`config.mk`:
```
export PLATFORM = ihp-sg13g2
export DESIGN_NAME = debug_mem_arbiter
export DESIGN_NICKNAME = d
export VERILOG_FILES = /design/src/rtl/debug_mem_arbiter.sv
export SDC_FILE = /design/constraint.sdc
export NUM_CORES = 1
export LEC_CHECK = 0
export BUFFER_PORTS_ARGS = -buffer_cell sg13g2_buf_4
export CAP_MARGIN = 20
export CORE_UTILIZATION = 30
export DETAILED_ROUTE_END_ITERATION = 7
export PLACE_DENSITY = 0.68
export SYNTH_ARGS = -nofsm -noshare
export SYNTH_HDL_FRONTEND = slang
export SYNTH_SLANG_ARGS = --single-unit
```
`constraint.sdc`:
```
create_clock -name clk -period 6.27 [get_ports clk]
set_input_delay 0.9405 -clock clk [delete_from_list [all_inputs] [get_ports clk]]
set_output_delay 0.9405 -clock clk [all_outputs]
set_load 0.1 [all_outputs]
```
`src/rtl/debug_mem_arbiter.sv`:
```
// Shares one memory port between the CPU (req/ack pass-through) and the JTAG debug side.
// Debug strobe to memory request takes 2 cycles; completion pulses come 1 cycle after mem_ack or timeout.
// A busy debug side drops new strobes and flags dbg_overrun; a CPU request stalls while debug owns the bus.
module debug_mem_arbiter #(
  parameter int ADDR_W  = 64,
  parameter int DATA_W  = 64,
  parameter int TIMEOUT = 1023
) (
  input  logic              clk,
  input  logic              rst_p,
  input  logic              dbg_ce,
  input  logic              dbg_we,
  input  logic [ADDR_W-1:0] dbg_addr,
  input  logic [DATA_W-1:0] dbg_wdata,
  output logic [DATA_W-1:0] dbg_rdata,
  output logic              dbg_rdata_ready,
  output logic              dbg_done,
  output logic              dbg_error,
  output logic              dbg_overrun,
  output logic              dbg_busy,
  input  logic              cpu_req,
  input  logic              cpu_we,
  input  logic [ADDR_W-1:0] cpu_addr,
  input  logic [DATA_W-1:0] cpu_wdata,
  output logic [DATA_W-1:0] cpu_rdata,
  output logic              cpu_ack,
  output logic              mem_req,
  output logic              mem_we,
  output logic [ADDR_W-1:0] mem_addr,
  output logic [DATA_W-1:0] mem_wdata,
  input  logic [DATA_W-1:0] mem_rdata,
  input  logic              mem_ack
);

  // Counter is wide enough to hold TIMEOUT; a zero TIMEOUT disables the abort path.
  localparam int TW     = (TIMEOUT > 0) ? $clog2(TIMEOUT + 1) : 1;
  localparam int TERM_I = (TIMEOUT > 0) ? TIMEOUT - 1 : 0;
  localparam logic [TW-1:0] TERM = TW'(TERM_I);
  localparam bit TMO_EN = (TIMEOUT != 0);

  typedef enum logic [1:0] {
    S_IDLE = 2'd0,
    S_CPU  = 2'd1,
    S_DBG  = 2'd2
  } state_t;

  state_t              state_q, state_d;
  logic                pend_q;
  logic                we_q;
  logic [ADDR_W-1:0]   addr_q;
  logic [DATA_W-1:0]   wdata_q;
  logic [TW-1:0]       tmo_cnt_q;
  logic [DATA_W-1:0]   rdata_q;
  logic                ready_q;
  logic                done_q;
  logic                error_q;
  logic                overrun_q;

  logic                capture;
  logic                dbg_ack;
  logic                dbg_tmo;
  logic                dbg_end;

  assign dbg_busy = pend_q | (state_q == S_DBG);
  assign capture  = dbg_ce & ~dbg_busy;
  assign dbg_ack  = (state_q == S_DBG) & mem_ack;
  // An ack in the terminal-count cycle takes precedence over the abort.
  assign dbg_tmo  = (state_q == S_DBG) & ~mem_ack & TMO_EN & (tmo_cnt_q == TERM);
  assign dbg_end  = dbg_ack | dbg_tmo;

  assign dbg_rdata       = rdata_q;
  assign dbg_rdata_ready = ready_q;
  assign dbg_done        = done_q;
  assign dbg_error       = error_q;
  assign dbg_overrun     = overrun_q;
  assign cpu_rdata       = mem_rdata;
  assign cpu_ack         = mem_ack & (state_q == S_CPU);

  // State register.
  always_ff @(posedge clk or posedge rst_p) begin
    if (rst_p) state_q <= S_IDLE;
    else       state_q <= state_d;
  end

  // Next-state: debug wins ties, including a strobe being captured this very cycle,
  // so a CPU request raised together with dbg_ce waits behind the debug transfer.
  always_comb begin
    state_d = state_q;
    case (state_q)
      S_IDLE: begin
        if (pend_q)                 state_d = S_DBG;
        else if (cpu_req & ~capture) state_d = S_CPU;
      end
      S_CPU:   if (mem_ack) state_d = S_IDLE;
      S_DBG:   if (dbg_end) state_d = S_IDLE;
      default: state_d = S_IDLE;
    endcase
  end

  // Memory bus mux decoded from state, so reset drops mem_req immediately.
  always_comb begin
    mem_req   = 1'b0;
    mem_we    = 1'b0;
    mem_addr  = '0;
    mem_wdata = '0;
    case (state_q)
      S_CPU: begin
        mem_req   = 1'b1;
        mem_we    = cpu_we;
        mem_addr  = cpu_addr;
        mem_wdata = cpu_wdata;
      end
      S_DBG: begin
        mem_req   = 1'b1;
        mem_we    = we_q;
        mem_addr  = addr_q;
        mem_wdata = wdata_q;
      end
      default: ;
    endcase
  end

  // Debug request capture and pending flag; pend clears on ack or abort.
  always_ff @(posedge clk or posedge rst_p) begin
    if (rst_p) begin
      pend_q  <= 1'b0;
      we_q    <= 1'b0;
      addr_q  <= '0;
      wdata_q <= '0;
    end else begin
      if (capture) begin
        pend_q  <= 1'b1;
        we_q    <= dbg_we;
        addr_q  <= dbg_addr;
        wdata_q <= dbg_wdata;
      end else if (dbg_end) begin
        pend_q  <= 1'b0;
      end
    end
  end

  // Timeout counter: held at zero outside DBG, saturates rather than wrapping.
  always_ff @(posedge clk or posedge rst_p) begin
    if (rst_p)                       tmo_cnt_q <= '0;
    else if (state_q != S_DBG)       tmo_cnt_q <= '0;
    else if (tmo_cnt_q != {TW{1'b1}}) tmo_cnt_q <= tmo_cnt_q + 1'b1;
  end

  // Read data register and one-cycle status pulses.
  always_ff @(posedge clk or posedge rst_p) begin
    if (rst_p) begin
      rdata_q   <= '0;
      ready_q   <= 1'b0;
      done_q    <= 1'b0;
      error_q   <= 1'b0;
      overrun_q <= 1'b0;
    end else begin
      if (dbg_ack & ~we_q) rdata_q <= mem_rdata;
      ready_q   <= dbg_ack & ~we_q;
      done_q    <= dbg_ack;
      error_q   <= dbg_tmo;
      overrun_q <= dbg_ce & dbg_busy;
    end
  end

endmodule

```
==> results.cfg, run 1 <==
[timing]
drv_fanout = 0
hold_viol = 0
rsz0062_at_grt = no
clock_skew_ns = 0.0117
fin_crit_ns = 3.29
setup_slack_ns = 2.98
setup_violations = 0
slew_viol_final = 0
slew_headroom_pct = 84.2
worst_slew_pin_slew_ns = 0.395
tns_ns = 0
max_freq_ghz = 0.304
post-route-period-util_pct = 52.4

[global_routing]
grt_pass1_vias = 9266
grt_overflow_total = 0
antenna_found_initial = 0
grt.total_usage_pct = 8.47
grt_pass1_wl_microns = 74200
grt_max_degree = 9

[clock_network]
cts-root-buf = buf_8
path_clk_slew_ns = 0.03
cts_resized = 0
clock_tree.buffer_depth = 3
post-cts-setup-buffer-count = 0
clk_latency_ns = 0.30
cts_made_buffers = 32
cts_tree = done
clock_sinks = 210
h-tree-depth = 2
holdBufCountCts = 0

[power_and_ir_drop]
power.density_nw_per_um2 = 313
ir_worst_vdd_v = 0.00570
cellLeakagePower_nw = 2250

[yosys]
synthCells = 850
synthTopCellsByCount = dfrbpq_1 (210), mux2_1 (195), inv_1 (138)
yosysTopAreaCellShare_pct = 57.8
yosys-top-cells-area = dfrbpq_1 (58%), mux2_1 (20%), a22oi_1 (7.9%)
yosysMostFrequentCell = dfrbpq_1
synth.largest_area_cell = dfrbpq_1
synth-seq-cells = 210
netlist_area_sq_um = 17800
synth_warnings = 1
synth_nets = 1177
avgSynthCellArea_sq_um = 20.9
ys_seq_area_share_pct = 57.8
synth_cell_types = 29
yosys_most_used_dff = dfrbpq_1

[placed_design]
pre_cts_slack_ns = 3.31
portBuffers = 590
dp_hpwl_microns = 45000
place_area_sq_um = 25900
place_congestion = 0.613
dp_cells = 1433

[layout]
layout.nets = 1794
n_fill_cell = 3272
antennaDiodeCount = 0
final_area_sq_um = 27400
finalNonFillerCells = 1467
syn2layout_area_growth_pct = 53.6
drive_gt1_share_pct = 42.7

[drt]
routed_wl_microns = 52100
routed_via_density = 5.66
wl_per_cell_microns = 35.5
ant_nets = 0
drc_errors = 0
drt_iter0_drc = 336
first_pass_iters = 4
vias = 8304

[floorplan]
ioPinCount = 591
die_w_microns = 279
dieArea_sq_um = 77600
core_area_sq_um = 58900
taps = 0
fp-row-count = 64
die_y_microns = 279
initial_utilization_pct = 30.2

[job]
drv_cap = 0

[setup_path]
cp.arrival_ns = 2.35
critPathLaunch = state_q[1]
critPathKind = flop to primary output
crit_fanout = 8
crit_path_end_kind = primary output
start_kind = flop
r2r-start = state_q[0]
required_ns = 5.33

[hold_path]
hp-start = state_q[1]
min_path_type = flop to flop

[status]
outcome = complete, no violations
## placed cells by master, fill, tap and decap left out
cell type	synthesis	routed
buf_1	75	111
nor2b_1	3	3
buf_16	1	29
a21o_1	1	1
mux2_1	195	195
buf_4	2	590
nand2_1	6	6
inv_1	138	138
and4_1	1	1
nor3_2	1	1
nor2_2	1	1
nand2b_1	3	3
o21ai_1	5	5
and2_1	5	5
nor4_1	1	1
nor3_1	5	5
dfrbpq_1	210	210
a221oi_1	1	1
a21oi_1	11	11
a22oi_1	130	130
and3_1	2	2
buf_8	19	5
or2_1	1	1
nor2b_2	1	1
nand4_1	2	2
nand3b_1	1	1
nand3_1	2	2
nor2_1	6	6
## metal layers
layer | wire (microns) | global-route usage [%]
Metal5 | 0 | 0
Metal2 | 24000 | 18.1
Metal4 | 798 | 0
Metal3 | 27300 | 15.9
## stage by stage
step | hold WS (ns) | utilization [%] | power [mW]
final | 0.301 | 46.5 | 8.56
after global routing | 0.328 | 46.5 | 8.84
after detailed placement | 0.298 | 44.0 | 7.47
after CTS | 0.306 | 46.5 | 8.60
after floorplan | 0.269 | - | 6.26
after global placement | 0.281 | 44.0 | 7.45
## worst paths after layout
kind	to	slack (ns)	cells after the start
max in group asynchronous	wdata_q[31]	3.84	8
setup / recovery	mem_addr[7]	2.98	10
hold / removal	state_q[0]	0.30	1
setup reg to reg	wdata_q[60]	4.04	9
min in group asynchronous	addr_q[11]	0.93	2
hold reg to reg	state_q[0]	0.30	1
## critical path, stage by stage (launching register included)
cell and delay (ns):
dfrbpq_1 0.21, nor2b_2 0.22, buf_1 0.22, buf_1 0.26
buf_1 0.21, buf_1 0.19, buf_1 0.20, buf_1 0.20
a22oi_1 0.12, inv_1 0.05, buf_4 0.17
## registers in the layout (all words and copies together) (netlist names)
signal,cells
addr_q,64
we_q,1
pend_q,1
dbg_rdata_ready,1
dbg_done,1
dbg_rdata,64
state_q,2
dbg_overrun,1
tmo_cnt_q,10
dbg_error,1
wdata_q,64
## power breakdown
part | internal (mW) | switching (mW) | total (mW)
combinational | 1.39 | 3.09 | 4.48
clock | 0.726 | 0.387 | 1.12
sequential | 2.70 | 0.262 | 2.96
total | 4.82 | 3.74 | 8.56
## cell type report
type                       instances  area [sq um]  share of cell area [%]
clock buffer                      34          1430                    5.24
inverter                         138           751                    2.75
multi-input combinational        384          5510                    20.1
sequential                       210         10300                    37.6
timing repair buffer             701          9370                    34.3
## cell families after synthesis
family	Yosys count	share of synthesized area, %
DFF	210	57.8
muxes	195	19.9
buffers and inverters	256	11.3
AOI/OAI and AO/OA	148	8.89
and+or+nand+nor	41	2.16
(Power assumes the default switching activity.)
==> run 2: changes to the inputs <==
- PLACE_DENSITY: 0.68 -> 0.7
- clock period: 6.27 -> 2.8 ns (I/O delays scaled with it)
==> results.cfg, run 2 (synthesis results as in run 1) <==
[setup_path]
worstPathCellList = nor2b_1, buf_2, buf_1, a22oi_1, inv_1, buf_4
required_ns = 2.38
cpMaxStageDelayCell = nor2b_1
crit-reg2reg-capture = wdata_q[3]
critPathBufInv = 4
cp.arrival_ns = 1.95
crit_family = buffers and inverters
start_kind = flop
r2r_slack_ns = 1.18
crit_fanout = 8
worst-r2r-cell-count = 6
crit_path_max_incr_delay_ns = 0.65
critPathKind = flop to primary output
r2r-start = state_q[0]
crit_path_end_kind = primary output

[clock_network]
post-cts-setup-buffer-count = 0
clock_sinks = 210
holdBufCountCts = 0
clk_latency_ns = 0.30
cts-root-buf = buf_8
h-tree-depth = 2
cts_tree = done
cts_made_buffers = 32
path_clk_slew_ns = 0.03
clock_tree.buffer_depth = 3
cts_resized = 0

[layout]
mostFrequentLayoutCells = buf_4 (591), dfrbpq_1 (210), mux2_1 (195)
drive_gt1_share_pct = 43.4
finalNonFillerCells = 1479
layout.nets = 1806
final_util_pct = 46.7
final_common_cell = buf_4
syn2layout_area_growth_pct = 54.4
final_area_sq_um = 27500
antennaDiodeCount = 0

[status]
outcome = complete, no violations

[timing]
slew_headroom_pct = 69.1
worst_slew_pin_slew_ns = 0.775
tns_ns = 0
drv_fanout = 0
setup_slack_ns = 0.426
fin_crit_ns = 2.37
clock_skew_ns = 0.00948
hold_viol = 0
slew_viol_final = 0
max_freq_ghz = 0.421
post-route-period-util_pct = 84.8
rsz0062_at_grt = no
setup_violations = 0

[floorplan]
ioPinCount = 591
taps = 0
dieArea_sq_um = 77600
core_area_sq_um = 58900
initial_utilization_pct = 30.2
fp-row-count = 64
die_y_microns = 279
die_w_microns = 279

[global_routing]
grt_overflow_total = 0
grt.total_usage_pct = 8.53
antenna_found_initial = 0
grt_pass1_vias = 9113
grt_max_degree = 9
grt_pass1_wl_microns = 74300

[hold_path]
whs_endpoint = dbg_overrun
hold_depth = 2
min_path_type = input pin to flop
hp-start = dbg_ce

[power_and_ir_drop]
power.density_nw_per_um2 = 698
ir_worst_vdd_v = 0.0129
cellLeakagePower_nw = 2240

[drt]
first_pass_iters = 4
drc_errors = 0
vias = 8335
top_layer = Metal4
wl_metal4_microns = 699
drt-metal2-wl_microns = 24600
drt_iter0_drc = 462
wl_per_cell_microns = 35.8
ant_nets = 0
routed_wl_microns = 52900
wl_metal3_microns = 27700
routed_via_density = 5.64

[placed_design]
dp_cells = 1445
dp_hpwl_microns = 45400
portBuffers = 590
place_area_sq_um = 26100
place_congestion = 0.619
pre_cts_slack_ns = 0.679

[job]
drv_cap = 0
run 2: cell types whose count changed in the layout (fill, tap and decap cells not counted), sizes merged:
| cell | before | now |
|---|---|---|
| buf | 735 | 747 |
run 2: worst max-delay path by stage:
| stage | start | endpoint | slack (ns) | cells after the start |
|---|---|---|---|---|
| finish | state_q[0] | mem_addr[57] | 0.43 | 6 |
| global route | state_q[0] | mem_addr[56] | 0.20 | 6 |
| CTS | state_q[0] | mem_addr[52] | 0.33 | 6 |
| detailed placement | state_q[0] | mem_addr[52] | 0.68 | 6 |
| global placement | state_q[0] | mem_wdata[35] | 0.78 | 6 |
| floorplan | rst_p | addr_q[0] | 0.37 | 1 |
run 2: layout make-up:
| cell class | instances | area [sq um] |
|---|---|---|
| clock buffers | 34 | 1430 |
| multi-input cells | 384 | 5510 |
| flip-flops and latches | 210 | 10300 |
| repair buffers | 713 | 9520 |
| inverters | 138 | 753 |
| fillers | 3267 | 31400 |
run 2: report_power, final:
part | switching [mW] | internal [mW]
logic | 6.91 | 3.15
clock network | 0.851 | 1.63
registers | 0.606 | 6.05
run 2: metal layers:
metal / track usage [%] / up-vias
Metal1: - / 4288
Metal4: 0 / 0
Metal5: 0 / -
Metal2: 18.6 / 3933
Metal3: 15.7 / 114
run 2: per-stage QoR:
stage	hold slack (ns)	power (mW)
floorplan	0.269	14.0
finish	0.291	19.2
global route	0.252	19.8
CTS	0.260	19.3
detailed placement	0.300	16.8
global placement	0.283	16.7
run 2: worst register-to-register path: cells and delay by family, from the launching register on:
kind | cells | stage delay, ns
DFF | 1 | 0.24
and+or+nand+nor | 2 | 0.52
muxes | 1 | 0.18
buffers and inverters | 3 | 0.57
==> run 3: changes to the inputs <==
- ABC_AREA: default -> 1
- PLACE_DENSITY: 0.7 -> 0.69
- clock period: 2.8 -> 2.1 ns (I/O delays scaled with it)
==> results.cfg, run 3 <==
[power_and_ir_drop]
swShare_pct = 43.4
power.density_nw_per_um2 = 857
ir_worst_vdd_v = 0.0201
clock_power_share_pct = 13.8
cellLeakagePower_nw = 2310
seqPwrFrac_pct = 35.2
p_sw_mw = 10.5
power.internal_mw = 13.7
comb_power_share_pct = 51.1

[clock_network]
clock_tree.buffer_depth = 3
h-tree-depth = 2
clock_sinks = 210
cts_tree = done
clk_latency_ns = 0.31
cts_made_buffers = 32
path_clk_slew_ns = 0.03
cts-root-buf = buf_8

[drt]
vias = 9269
wl_metal3_microns = 26100
ant_nets = 0
drc_errors = 0
drt-metal2-wl_microns = 28100
drt_iter0_drc = 429
routed_via_density = 5.40
first_pass_iters = 5
wl_metal4_microns = 906
wl_per_cell_microns = 32.1
routed_wl_microns = 55100

[setup_path]
r2r_slack_ns = 0.60
required_ns = 1.78
crit_fanout = 8
start_kind = flop
cp.arrival_ns = 1.59
crit_path_end_kind = primary output
critPathKind = flop to primary output

[timing]
slew_headroom_pct = 88.6
fin_crit_ns = 1.91
drv_fanout = 0
post-route-period-util_pct = 90.7
worst_slew_pin_slew_ns = 0.287
clock_skew_ns = 0.0137
slew_viol_final = 0
setup_violations = 0
rsz0062_at_grt = no
hold_viol = 0
tns_ns = 0
max_freq_ghz = 0.525

[layout]
antennaDiodeCount = 0
finalNonFillerCells = 1715
drive_gt1_share_pct = 38.5
n_fill_cell = 3505
final_common_cell = buf_4
syn2layout_area_growth_pct = 52.6
mostFrequentLayoutCells = buf_4 (589), nand2_1 (225), o21ai_1 (223)
layout.nets = 2042

[floorplan]
initial_utilization_pct = 30.4
die_y_microns = 283
taps = 0
dieArea_sq_um = 80300
ioPinCount = 591
die_w_microns = 283
core_area_sq_um = 61000
fp-row-count = 65

[yosys]
yosys_most_used_dff = dfrbpq_1
yosysTopAreaCellShare_pct = 55.6
synth-seq-cells = 210
synth_nets = 1403
netlist_area_sq_um = 18500
synthTopCellsByCount = nand2_1 (226), o21ai_1 (223), dfrbpq_1 (210)
synth.largest_area_cell = dfrbpq_1
synth_cell_types = 24
synth_warnings = 1
yosysMostFrequentCell = nand2_1
yosys-top-cells-area = dfrbpq_1 (56%), mux2_1 (11%), o21ai_1 (11%)
ys_seq_area_share_pct = 55.6
synthCells = 1076
avgSynthCellArea_sq_um = 17.2

[hold_path]
min_path_type = input pin to flop

[global_routing]
grt.total_usage_pct = 8.74
grt_pass1_vias = 10157
antenna_found_initial = 0
grt_pass1_wl_microns = 79700
grt_overflow_total = 0
grt_max_degree = 9

[placed_design]
portBuffers = 590
dp_hpwl_microns = 47300
place_congestion = 0.637
dp_cells = 1681

[job]
drv_cap = 0

[status]
outcome = complete, no violations
[run 3: metal layers]
layer	share of wire [%]	vias up	track usage, %
Metal5	0.058	-	0
Metal4	1.6	2	0.107
Metal3	47	112	15.0
Metal2	51	4308	20.3
Metal1	-	4847	-
[run 3: cell type report]
| type | count | area (sq um) | share of cell area [%] |
|---|---|---|---|
| sequential | 210 | 10300 | 36.4 |
| timing repair buffer | 731 | 9690 | 34.3 |
| multi-input combinational | 596 | 6040 | 21.4 |
| clock buffer | 34 | 1430 | 5.07 |
| inverter | 144 | 802 | 2.84 |
[run 3: cells by family (layout without fill, tap and decap cells)]
| group | after synthesis | after routing | synth area share (%) |
|---|---|---|---|
| multiplexers | 112 | 112 | 11.0 |
| buffers and inverters | 270 | 909 | 11.9 |
| AND/OR/NAND/NOR | 255 | 255 | 10.4 |
| flip-flops | 210 | 210 | 55.6 |
| AO/OA/AOI/OAI | 229 | 229 | 11.2 |
[run 3: power groups by stage]
| stage | logic (mW) | registers [mW] | clock network (mW) |
|---|---|---|---|
| after floorplan | 6.89 | 10.5 | 0 |
| after global placement | 12.3 | 8.53 | 0 |
| after detailed placement | 12.4 | 8.56 | 0 |
| after CTS | 12.4 | 8.53 | 3.39 |
| after global routing | 12.9 | 8.65 | 3.53 |
| final | 12.4 | 8.51 | 3.33 |
[run 3: path summary, 6_finish.rpt]
check,from,to,cells past startpoint
max in group asynchronous,rst_p,wdata_q[18],5
worst max-delay path,state_q[1],mem_wdata[8],7
min in group asynchronous,rst_p,dbg_rdata[5],2
worst min-delay path,dbg_addr[51],addr_q[51],3
worst min register to register,addr_q[17],addr_q[17],2
worst max register to register,state_q[0],dbg_rdata[17],8
[run 3: timing repair]
| item | in CTS | in global routing |
|---|---|---|
| endpoints found under the setup margin | 0 | 54 |
| gates resized for setup | 0 | 7 |
| hold buffers | 0 | 0 |
| setup buffers | 0 | 0 |
[run 3: critical path: stages (launching register included)]
cell      delay, ns
dfrbpq_1       0.20
inv_1          0.07
nand2_2        0.13
buf_1          0.19
buf_2          0.16
buf_1          0.17
o21ai_1        0.15
buf_4          0.21
[run 3: per-stage QoR]
| stage | area, sq um | power (mW) | hold slack [ns] | util [%] | setup WS [ns] |
|---|---|---|---|---|---|
| after floorplan | 18500 | 17.4 | 0.281 | - | 0.412 |
| after global placement | 26800 | 20.8 | 0.295 | 43.9 | 0.440 |
| after detailed placement | 26800 | 21.0 | 0.295 | 43.9 | 0.386 |
| after CTS | 28200 | 24.3 | 0.136 | 46.3 | 0.0314 |
| after global routing | 28300 | 25.1 | 0.131 | 46.3 | 0.0132 |
| final | 28300 | 24.2 | 0.171 | 46.3 | 0.195 |
